<file path="config.mk">
export PLATFORM = asap7
export DESIGN_NAME = vcss_cdc_fifo_dst_channel
export DESIGN_NICKNAME = d
export VERILOG_FILES = /design/src/rtl/vcss_cdc_fifo_dst_channel.sv
export SDC_FILE = /design/constraint.sdc
export NUM_CORES = 1
export LEC_CHECK = 0
export BUFFER_PORTS_ARGS = -buffer_cell BUFx2_ASAP7_75t_R
export CORE_ASPECT_RATIO = 0.9
export CORE_MARGIN = 1.5
export CORE_UTILIZATION = 33
export CORNER = BC
export DETAILED_ROUTE_END_ITERATION = 8
export HOLD_SLACK_MARGIN = 3.0
export PLACE_DENSITY_LB_ADDON = 0.15
export SYNTH_ARGS = -nofsm -noshare
export SYNTH_HDL_FRONTEND = slang
export SYNTH_SLANG_ARGS = --single-unit
</file>
<file path="constraint.sdc">
# times in ps, capacitances in fF
create_clock -name clk_i -period 240 [get_ports clk_i]
set_clock_uncertainty 15 [all_clocks]
set_input_delay 72 -clock clk_i [delete_from_list [all_inputs] [get_ports clk_i]]
set_output_delay 72 -clock clk_i [all_outputs]
set_load 1 [all_outputs]
</file>
<file path="src/rtl/vcss_cdc_fifo_dst_channel.sv">
// -----------------------------------------------------------------------------
// vcss_cdc_fifo_dst_channel
//
// Destination (read) half of one gray-pointer asynchronous FIFO channel of the
// vcss AXI CDC link. It lives in the vcss clock domain. It synchronises the
// source's gray write pointer and reads entries straight out of the storage
// array held by the source half. Entries are presented as a valid/ready
// stream, and a registered gray read pointer is returned to the source half.
//
// Parameters
//   WIDTH        payload bits per entry
//   LOG_DEPTH    log2 of FIFO depth; pointers are LOG_DEPTH+1 bits
//   SYNC_STAGES  synchroniser flops on the incoming write pointer (>= 2)
//
// Ports
//   clk_i                destination-domain clock
//   rst_ni               asynchronous active-low reset
//   async_data_i         source storage array, entry n = [n*WIDTH +: WIDTH]
//   async_wr_ptr_gray_i  source write pointer (gray, source clock domain)
//   async_rd_ptr_gray_o  read pointer (gray), straight from a flop
//   dst_data_o           head entry payload (meaningful while dst_valid_o)
//   dst_valid_o          head entry available
//   dst_ready_i          consumer accepts head entry
//   dst_level_o          occupancy seen by this side
//
// Optional feature: define VCSS_CDC_DST_LEVEL_EN to build the registered
// occupancy output. Without it, dst_level_o is tied to zero and no
// gray-to-binary or subtractor logic is built.
// -----------------------------------------------------------------------------
module vcss_cdc_fifo_dst_channel #(
  parameter int WIDTH       = 71,
  parameter int LOG_DEPTH   = 1,
  parameter int SYNC_STAGES = 2
) (
  input  logic                            clk_i,
  input  logic                            rst_ni,
  input  logic [(2**LOG_DEPTH)*WIDTH-1:0] async_data_i,
  input  logic [LOG_DEPTH:0]              async_wr_ptr_gray_i,
  output logic [LOG_DEPTH:0]              async_rd_ptr_gray_o,
  output logic [WIDTH-1:0]                dst_data_o,
  output logic                            dst_valid_o,
  input  logic                            dst_ready_i,
  output logic [LOG_DEPTH:0]              dst_level_o
);

  localparam int DEPTH = 2**LOG_DEPTH;
  localparam int PW    = LOG_DEPTH + 1;

  function automatic logic [PW-1:0] bin2gray(input logic [PW-1:0] b);
    return b ^ (b >> 1);
  endfunction

  logic [PW-1:0]    wr_gray_sync [SYNC_STAGES];
  logic [PW-1:0]    wr_gray_s;
  logic [PW-1:0]    rd_ptr_bin;
  logic [PW-1:0]    rd_ptr_bin_next;
  logic             pop;
  logic [WIDTH-1:0] entries [DEPTH];

  // ---- synchroniser: the raw cross-domain pointer lands directly on flop 0
  always_ff @(posedge clk_i or negedge rst_ni) begin
    if (!rst_ni) begin
      for (int i = 0; i < SYNC_STAGES; i++) wr_gray_sync[i] <= '0;
    end else begin
      wr_gray_sync[0] <= async_wr_ptr_gray_i;
      for (int i = 1; i < SYNC_STAGES; i++) wr_gray_sync[i] <= wr_gray_sync[i-1];
    end
  end

  assign wr_gray_s = wr_gray_sync[SYNC_STAGES-1];

  // Both operands are registers, so valid never depends on ready.
  assign dst_valid_o     = (wr_gray_s != async_rd_ptr_gray_o);
  assign pop             = dst_valid_o & dst_ready_i;
  assign rd_ptr_bin_next = pop ? (rd_ptr_bin + PW'(1)) : rd_ptr_bin;

  // ---- read pointer: binary copy for addressing, gray copy for the source half
  always_ff @(posedge clk_i or negedge rst_ni) begin
    if (!rst_ni) begin
      rd_ptr_bin          <= '0;
      async_rd_ptr_gray_o <= '0;
    end else if (pop) begin
      rd_ptr_bin          <= rd_ptr_bin_next;
      async_rd_ptr_gray_o <= bin2gray(rd_ptr_bin_next);
    end
  end

  for (genvar n = 0; n < DEPTH; n++) begin : g_entry
    assign entries[n] = async_data_i[n*WIDTH +: WIDTH];
  end

  // The MSB of the pointer only separates full from empty; the low bits address.
  assign dst_data_o = entries[rd_ptr_bin[LOG_DEPTH-1:0]];

`ifdef VCSS_CDC_DST_LEVEL_EN
  function automatic logic [PW-1:0] gray2bin(input logic [PW-1:0] g);
    logic [PW-1:0] b;
    b[PW-1] = g[PW-1];
    for (int i = PW - 2; i >= 0; i--) b[i] = b[i+1] ^ g[i];
    return b;
  endfunction

  // ---- occupancy: uses the post-pop pointer so it reflects this cycle's read
  always_ff @(posedge clk_i or negedge rst_ni) begin
    if (!rst_ni) dst_level_o <= '0;
    else         dst_level_o <= gray2bin(wr_gray_s) - rd_ptr_bin_next;
  end
`else
  assign dst_level_o = '0;
`endif

endmodule

</file>
# Word-level counts from Yosys, hierarchy flattened
# Cells that the tools add are included.
[totals]
regBits = 8
in_bits = 147
output_inout_bits = 76
word_cells = 14
[classes]
n_addsub = 1
n_lt_le_gt_ge = 1
eq_ne = 1
muxes = 4
bitwise_logic = 3
[op_table]
columns = ["cell", "n"]
rows = [
  ["$mux W71", 3],
  ["$add A2 B1 Y2 const B", 1],
  ["$ge A2 B2 Y1 const B", 1],
  ["$mux W2", 1],
  ["$ne A2 B2 Y1", 1],
  ["$not A1 Y2", 1],
  ["$xor A2 B1 Y2", 1],
  ["$and A1 B1 Y1", 1],
]

# Depth between registers and ports, before layout
# Gate-level depths: netlist of the first run.
[depth]
word_depth = 4
mapped_depth = 4
mapped_depth_nobuf = 3

# Worst setup path before layout of the first run
# OpenSTA, ideal clock, no wires.
[synth_timing]
path_kind = "flip-flop to output port"
from = "register rd_ptr_bin[0]"
to = "output dst_data_o[53]"
arrival_time_ps = 112.5
t_required_ps = 153.0
slack_ps = 40.5
stages_incl_launch_ff = 5
path_buffers = 2
path_cell_list = "DFFASRHQNx1 > BUFx12f > BUFx6f > AND2x2 > AO21x2"
[synth_via]
elab_chain_cells = 4
[synth_rtl]
columns = ["element", "line", "rtl"]
rows = [
  ["from (decl)", "55", "logic [PW-1:0] rd_ptr_bin;"],
  ["from (signal assigned)", "83", "rd_ptr_bin <= rd_ptr_bin_next;"],
  ["$not A1 Y2 (implied by the code)", "93", "assign dst_data_o = entries[rd_ptr_bin[LOG_DEPTH-1:0]];"],
  ["$mux W71 (implied by the code) (3 in series)", "93", ""],
  ["to (decl)", "40", "output logic [WIDTH-1:0] dst_data_o,"],
]
# No other way between the ends. The select of a mux whose other input is x is not followed.

# Worst setup path after layout of the first run
[layout_timing]
from = "register rd_ptr_bin[0]"
to = "output dst_data_o[38]"
# The elaborated chain is that of the path after synthesis.

==> impl_metrics.py, run 1 <==
metrics = {
    "routing": {
        "antenna_left": 0,
        "drtIter0Drc": 78,
        "vias": 2633,
        "routedWlPerCell_um": 2.01,
        "drc": 0,
        "via_per_inst": 5.72,
        "drt-total-wl_um": 926,
        "drt-pass1-iter-count": 3,
    },
    "logic_synthesis": {
        "avgSynthCellArea_um2": 0.106,
        "synth_cell_types": 24,
        "yosys.area.top_type_share_pct": 31.6,
        "synth_warnings": 1,
        "async_reset_ff_share_pct": 100,
        "yosysMostFrequentCell": "AND2x2",
        "synth_top_area_cell": "AND2x2",
        "syn-cell-area_um2": 19.9,
        "synth_common_cells": "AND2x2, AO21x2, AO21x1",
        "synthTopCellsByArea": "AND2x2, AO21x2, AO21x1, DFFASRHQNx1, BUFx6f",
        "synth.ff_latch_count": 7,
        "netlist_instances": 188,
        "ys_seq_area_share_pct": 13.3,
        "ys.flop_type": "DFFASRHQNx1",
    },
    "sta": {
        "min_period_ps": 253,
        "worst_pin_slew_ps": 44.6,
        "setup_viol": 70,
        "maxSlewHeadroom_pct": 86.1,
        "setup_ws_ps": -12.9,
        "final_hold_viol_count": 0,
        "period_share_pct": 105,
        "rsz0062_at_grt": "true",
        "maxSlewViolCount": 0,
        "max_freq_mhz": 3950,
        "tns_ps": -442,
        "hold_ws_ps": 16.4,
    },
    "run_status": {
        "failed_checks": "setup timing",
        "status": "finished with violations",
    },
    "worst_setup_path": {
        "worstPathMaxFanout": 44,
        "cp.required_ps": 153,
        "cp.arrival_ps": 166,
        "cp-start-kind": "register",
        "end_kind": "output port",
        "path_class": "register to output port",
    },
    "grt": {
        "grt_usage_pct": 9.37,
        "grt_pass1_wl_um": 1390,
        "grt_remaining_overflow": 0,
        "grt_max_degree": 45,
        "grt_pass1_vias": 2616,
    },
    "clocking": {
        "cts_buffer_depth": 2,
        "cts-hold-fix-buffers": 0,
        "cts_buffers": 3,
        "clockRootBuffer": "BUFx2",
        "clkTransAtPathRegs_ps": 11,
        "clock-sinks": 7,
        "tritoncts": "done",
        "clock_latency_ps": 27,
        "htree_levels": 1,
    },
    "floorplan": {
        "ios": 223,
        "core.rowCount": 26,
        "core_um2": 57.2,
        "die_h_um": 10.4,
        "die_w_um": 11.2,
        "die_area_um2": 116,
        "initial_core_util_pct": 34.8,
    },
    "run": {
        "cap_violations": 0,
    },
    "layout": {
        "n_antenna_cell": 0,
        "drive_above_1_share_pct": 86.0,
        "post-route-util_pct": 65.8,
        "area_growth_pct": 89.0,
        "fin_nets": 556,
    },
    "power": {
        "fin_total_pwr_mw": 1.09,
        "p_per_area_nw_per_um2": 28900,
        "leakagePower_nw": 24.0,
        "vdd_drop_max_mv": 7.24,
    },
    "placement": {
        "port_buffers": 220,
        "dp_hpwl_um": 833,
        "dp_slack_ps": 10.5,
        "gp_congestion": 0.541,
    },
    "min_path": {
        "hold_path_class": "register to register",
    },
}
-- worst max-delay path, cell delays in order, from the launching register on --
cell	delay (ps)
DFFASRHQNx1	43
BUFx6f	20
INVx5	8
BUFx12f	16
AO21x2	26
BUFx2	14
-- stage by stage --
step           area (um^2)  cells
5_1_grt               37.7    460
4_1_cts               37.4    460
2_1_floorplan         20.2    195
3_3_place_gp          36.3    454
3_5_place_dp          36.3    454
6_report              37.7    460
-- flip-flops by register name (all words and copies together) (netlist names) --
name / cells
async_rd_ptr_gray_o: 1
wr_gray_sync: 2
wr_gray_s: 2
rd_ptr_bin: 2
-- layer usage --
layer	up-vias	track usage, %	wire (um)
M7	-	0	0
M6	0	0	0
M5	0	8.03	150
M4	150	5.76	142
M3	276	16.0	355
M2	1158	17.0	277
M1	1049	-	-
-- layout make-up --
type / count / area (um^2)
fill: 364 / 19.6
timing repair buffer: 227 / 17.6
multi-input combinational: 156 / 15.0
sequential: 7 / 2.65
tap: 52 / 1.52
tie: 9 / 0.394
clock buffer: 4 / 0.292
inverter: 5 / 0.292
-- final timing paths --
| path | from | end | slack [ps] | depth (start not counted) |
|---|---|---|---|---|
| min | wr_gray_sync[2] | wr_gray_s[0] | 16 | 1 |
| min reg2reg | wr_gray_sync[2] | wr_gray_s[0] | 16 | 1 |
| max in group asynchronous | rst_ni | wr_gray_s[1] | 174 | 1 |
| max reg2reg | rd_ptr_bin[0] | rd_ptr_bin[1] | 83 | 5 |
| min in group asynchronous | rst_ni | wr_gray_sync[2] | 25 | 1 |
| max | rd_ptr_bin[0] | dst_data_o[38] | -13 | 5 |
-- power by group --
part           internal [mW]  switching, mW
registers             0.0546         0.0115
logic                  0.606          0.378
clock network         0.0219         0.0164
total                  0.683          0.406
-- cells by family after synthesis --
logic type	synth area share (%)
compound gates	38.3
simple gates	33.4
buf+inv	12.1
flops	13.3
xor+xnor	2.49
other cells	0.439
-- cells in the final DEF, fill, tap and decap left out, types with 2 or more instances in the layout --
cell type    count
BUFx2          222
AND2x2          69
AO21x2          41
AO21x1          31
DFFASRHQNx1      7
TIEHIx1          7
BUFx12f          4
INVx1            3
AND2x4           3
BUFx6f           3
XOR2x2           2
TIELOx1          2
BUFx3            2
-- timing repair --
action,CTS,global route
endpoints found under the hold margin,0,0
pin swaps,0,7
resized for setup,9,5
setup endpoints to repair,71,71
setup buffers,1,0
gates cloned,1,0
Note: power is estimated with default switching activity, not from simulation.
==> inputs of run 2 (changes only) <==
==> constraint.sdc (replaced) <==
# times in ps, capacitances in fF
create_clock -name clk_i -period 286 [get_ports clk_i]
set_clock_uncertainty 15 [all_clocks]
set_input_delay 28.6 -clock clk_i [delete_from_list [all_inputs] [get_ports clk_i]]
set_output_delay 28.6 -clock clk_i [all_outputs]
set_load 1 [all_outputs]
==> run 2 against run 1 <==
The flow now finishes without violations. Critical path depth is 1 lower. Non-clock buffer count grew 1. Clock power shrank 19%. Utilization down 1.9 points.
==> impl_metrics.py, run 2 (same netlist as run 1, synthesis figures left out) <==
metrics = {
    "worst_setup_path": {
        "path_class": "register to output port",
        "reg2reg_depth": 3,
        "worstPathMaxFanout": 49,
        "crit-reg2reg-launch": "rd_ptr_bin[0]",
        "crit_start": "rd_ptr_bin[0]",
        "rrSetupSlack_ps": 97,
        "cp-start-kind": "register",
        "end_kind": "output port",
        "cp.required_ps": 242,
        "cp.arrival_ps": 199,
    },
    "clocking": {
        "cts_buffers": 3,
        "clockRootBuffer": "BUFx2",
        "clock-sinks": 7,
        "tritoncts": "done",
        "ctsResizeCount": 0,
        "clock_latency_ps": 27,
        "clkTransAtPathRegs_ps": 10,
        "cts_buffer_depth": 2,
        "htree_levels": 1,
    },
    "layout": {
        "post-route-util_pct": 63.9,
        "mostFrequentLayoutCells": "BUFx2, AND2x2, AO21x2",
        "multiInputGateArea_um2": 14.8,
        "fillCellCount": 371,
        "n_antenna_cell": 0,
        "drive_above_1_share_pct": 86.1,
        "area_growth_pct": 83.5,
        "layout.cells.most_common": "BUFx2",
        "fin_nets": 557,
        "fin_cells": 461,
        "regArea_um2": 2.65,
    },
    "sta": {
        "min_period_ps": 242,
        "rsz0062_at_grt": "false",
        "final_hold_viol_count": 0,
        "setup_ws_ps": 43.8,
        "tns_ps": 0,
        "max_freq_mhz": 4130,
        "setup_viol": 0,
        "hold_ws_ps": 4.43,
        "period_share_pct": 84.7,
        "worst_pin_slew_ps": 118,
        "maxSlewHeadroom_pct": 63.0,
        "maxSlewViolCount": 0,
    },
    "power": {
        "switching_power_uw": 325,
        "p_int_uw": 512,
        "vdd_drop_max_mv": 7.34,
        "p_per_area_nw_per_um2": 22900,
        "swShare_pct": 38.8,
        "clkPwrFrac_pct": 3.7,
        "leakagePower_nw": 22.7,
        "seqPwrFrac_pct": 7.0,
        "p_comb_share_pct": 89.3,
    },
    "grt": {
        "grt_max_degree": 74,
        "grt_pass1_wl_um": 1360,
        "grt_remaining_overflow": 0,
        "grt_pass1_vias": 2601,
        "grt_usage_pct": 9.16,
    },
    "placement": {
        "gp_congestion": 0.533,
        "dp_cells": 451,
        "dp_slack_ps": 80.8,
        "port_buffers": 220,
        "dp_hpwl_um": 828,
    },
    "routing": {
        "drt-total-wl_um": 933,
        "drc": 0,
        "via_per_inst": 5.72,
        "drtIter0Drc": 58,
        "vias": 2637,
        "antenna_left": 0,
        "drt-pass1-iter-count": 4,
        "routedWlPerCell_um": 2.02,
    },
    "run_status": {
        "status": "finished clean",
    },
    "floorplan": {
        "die_w_um": 11.2,
        "initial_core_util_pct": 34.8,
        "die_area_um2": 116,
        "core_um2": 57.2,
        "core.rowCount": 26,
        "ios": 223,
        "die_h_um": 10.4,
    },
    "run": {
        "cap_violations": 0,
    },
    "min_path": {
        "hold_path_class": "input port to async pin",
    },
}
[run 2: cell types whose count changed in the layout (fill, tap and decap cells not counted)]
cell,before,now
BUFx2,222,230
BUFx6f,3,0
BUFx12f,4,0
AND2x2,69,72
AND2x4,3,0
[run 2: power groups by stage]
| stage | Combinational (mW) | Clock, mW | Sequential [mW] |
|---|---|---|---|
| after floorplan | 0.562 | 0 | 0.0561 |
| after global placement | 0.747 | 0 | 0.0592 |
| after detailed placement | 0.751 | 0 | 0.0596 |
| after global routing | 0.782 | 0.0333 | 0.0595 |
| after CTS | 0.754 | 0.0316 | 0.0589 |
| final | 0.747 | 0.0311 | 0.0588 |
[run 2: path summary, 6_finish.rpt]
| kind | to |
|---|---|
| worst min-delay path | wr_gray_sync[3] |
| worst max-delay path | dst_data_o[40] |
| worst max register to register | rd_ptr_bin[1] |
| max in group asynchronous | rd_ptr_bin[1] |
| worst min register to register | wr_gray_s[0] |
| min in group clk_i | async_rd_ptr_gray_o[0] |
[run 2: worst max-delay path: stages (launching register included)]
cell	delay, ps
DFFASRHQNx1	54
BUFx3	43
AND2x2	30
AO21x2	17
BUFx2	15
[run 2: area by class of cell]
class / instances / share of cell area [%]
Timing Repair Buffer: 228 / 45.5
Clock buffer: 4 / 0.797
Multi-Input combinational cell: 156 / 40.4
Sequential cell: 7 / 7.25
Inverter: 5 / 0.797
Tie cell: 9 / 1.08
Tap cell: 52 / 4.15
[run 2: through the flow]
step,area [um^2],total power [mW]
after floorplan,20.2,0.618
after global placement,35.9,0.807
after detailed placement,35.9,0.811
after CTS,36.6,0.845
after global routing,36.6,0.874
final,36.6,0.837
[run 2: routing by layer]
layer	up-vias	track usage, %	share of wire (%)	wire (um)
M1	1051	-	-	-
M2	1168	15.5	30	277
M3	272	16.1	38	359
M4	146	5.90	15	141
M5	0	8.10	17	155
M6	0	0	0	0
M7	-	0	0	0
[run 2: what timing repair did]
| item | CTS | global route |
|---|---|---|
| hold endpoints to repair | 9 | 0 |
| endpoints found under the setup margin | 0 | 0 |
| setup buffers | 0 | 0 |
| hold buffers | 6 | 0 |
==> inputs of run 3 (changes only) <==
==> constraint.sdc (replaced) <==
# times in ps, capacitances in fF
create_clock -name clk_i -period 240 [get_ports clk_i]
set_clock_uncertainty 15 [all_clocks]
set_input_delay 24 -clock clk_i [delete_from_list [all_inputs] [get_ports clk_i]]
set_output_delay 24 -clock clk_i [all_outputs]
set_load 1 [all_outputs]
==> run 3 against run 2 <==
Global-route usage down 0.076 points. Clock-buffer cell count stayed put. Via count up 1.4%. Combinational power increased by 19%. Critical path depth unchanged. Sequential cell count did not move.
==> impl_metrics.py, run 3 (same netlist as run 1, synthesis figures left out) <==
metrics = {
    "grt": {
        "grt_pass1_vias": 2618,
        "grt_max_degree": 74,
        "grt_pass1_wl_um": 1340,
        "grt_remaining_overflow": 0,
        "grt_usage_pct": 9.09,
    },
    "layout": {
        "fin_nets": 559,
        "post-route-util_pct": 64.2,
        "layout.cells.most_common": "BUFx2",
        "area_growth_pct": 84.3,
        "multiInputGateArea_um2": 14.8,
        "fillCellCount": 349,
        "regArea_um2": 2.65,
        "n_antenna_cell": 0,
        "drive_above_1_share_pct": 86.1,
        "mostFrequentLayoutCells": "BUFx2, AND2x2, AO21x2",
    },
    "floorplan": {
        "die_w_um": 11.2,
        "core_um2": 57.2,
        "die_area_um2": 116,
        "initial_core_util_pct": 34.8,
        "core.rowCount": 26,
        "ios": 223,
        "die_h_um": 10.4,
    },
    "routing": {
        "drtIter0Drc": 56,
        "vias": 2675,
        "drt-pass1-iter-count": 2,
        "antenna_left": 0,
        "drt-total-wl_um": 932,
        "drc": 0,
        "routedWlPerCell_um": 2.01,
        "via_per_inst": 5.78,
    },
    "run_status": {
        "status": "finished clean",
    },
    "worst_setup_path": {
        "path_cells": "BUFx3 > AND2x2 > AO21x2 > BUFx2",
        "cp.arrival_ps": 192,
        "cp.required_ps": 201,
        "critical-path-max-stage-delay_ps": 54,
        "cp-start-kind": "register",
        "path_class": "register to output port",
        "r2r_end": "rd_ptr_bin[1]",
        "reg2reg_depth": 3,
        "end_kind": "output port",
        "rrSetupSlack_ps": 55,
        "worstPathMaxFanout": 41,
        "critPathSlowestCell": "DFFASRHQNx1",
        "crit-reg2reg-launch": "rd_ptr_bin[0]",
    },
    "min_path": {
        "holdPathStages": 3,
        "hold_path_class": "input port to register",
        "hold_end": "wr_gray_sync[3]",
        "hold_start": "async_wr_ptr_gray_i[1]",
    },
    "sta": {
        "rsz0062_at_grt": "false",
        "tns_ps": 0,
        "max_freq_mhz": 4340,
        "setup_viol": 0,
        "final_hold_viol_count": 0,
        "setup_ws_ps": 9.48,
        "maxSlewViolCount": 0,
        "maxSlewHeadroom_pct": 65.5,
        "min_period_ps": 231,
        "period_share_pct": 96.1,
        "hold_ws_ps": 4.12,
        "worst_pin_slew_ps": 111,
    },
    "clocking": {
        "clkTransAtPathRegs_ps": 11,
        "cts_buffers": 3,
        "cts_setup_buffers": 0,
        "tritoncts": "done",
        "clock-sinks": 7,
        "clockRootBuffer": "BUFx2",
        "clock_latency_ps": 27,
        "cts_buffer_depth": 2,
        "htree_levels": 1,
    },
    "power": {
        "clkPwrFrac_pct": 3.9,
        "switching_power_uw": 387,
        "p_int_uw": 610,
        "leakagePower_nw": 22.7,
        "p_comb_share_pct": 89.1,
        "p_per_area_nw_per_um2": 27200,
        "vdd_drop_max_mv": 9.22,
        "seqPwrFrac_pct": 7.0,
        "swShare_pct": 38.8,
    },
    "placement": {
        "port_buffers": 220,
        "dp_slack_ps": 45.5,
        "gp_congestion": 0.565,
        "dp_hpwl_um": 821,
    },
    "run": {
        "cap_violations": 0,
    },
}
[run 3: final cells by class]
class                           count  share of cell area, %
Sequential cell                     7                   7.23
Timing Repair Buffer              230                   45.7
Inverter                            5                  0.794
Tap cell                           52                   4.13
Clock buffer                        4                  0.794
Multi-Input combinational cell    156                   40.3
Tie cell                            9                   1.07
[run 3: power by group through the flow]
stage | registers [mW] | logic, mW | clock network (mW)
after floorplan | 0.0668 | 0.669 | 0
after global placement | 0.0705 | 0.891 | 0
after detailed placement | 0.0706 | 0.893 | 0
after CTS | 0.0701 | 0.897 | 0.0388
after global routing | 0.0708 | 0.929 | 0.0407
final | 0.0699 | 0.889 | 0.0386
[run 3: per-stage QoR]
| stage | instances | area, um^2 | power, mW |
|---|---|---|---|
| floorplan | 195 | 20.2 | 0.736 |
| global placement | 451 | 35.9 | 0.961 |
| detailed placement | 451 | 35.9 | 0.963 |
| CTS | 463 | 36.7 | 1.01 |
| global route | 463 | 36.7 | 1.04 |
| finish | 463 | 36.7 | 0.997 |
[run 3: timing repair]
item,CTS,global route
endpoints found under the hold margin,10,0
resized for setup,0,0
hold buffers,8,0
[run 3: worst max-delay path, delay by kind of cell, from the launching register on]
family	cells	cell delay (ps)
buf+inv	2	52
simple gates	1	29
flops	1	54
compound gates	1	18
[run 3: how the worst max path moves through the flow]
stage / start / end / slack [ps]
2_1_floorplan: rd_ptr_bin[0] / dst_data_o[53] / 89
3_3_place_gp: rd_ptr_bin[0] / dst_data_o[69] / 46
3_5_place_dp: rd_ptr_bin[0] / dst_data_o[54] / 46
4_1_cts: rd_ptr_bin[0] / dst_data_o[54] / 14
5_1_grt: rd_ptr_bin[0] / dst_data_o[54] / 4
6_report: rd_ptr_bin[0] / dst_data_o[53] / 9
[run 3: layer usage]
| metal | wire length [um] | vias to the layer above | global-route usage [%] |
|---|---|---|---|
| M1 | - | 1054 | - |
| M2 | 269 | 1205 | 15.6 |
| M3 | 362 | 274 | 15.8 |
| M4 | 149 | 142 | 6.07 |
| M5 | 150 | 0 | 7.93 |
| M6 | 0 | 0 | 0 |
| M7 | 0 | - | 0 |
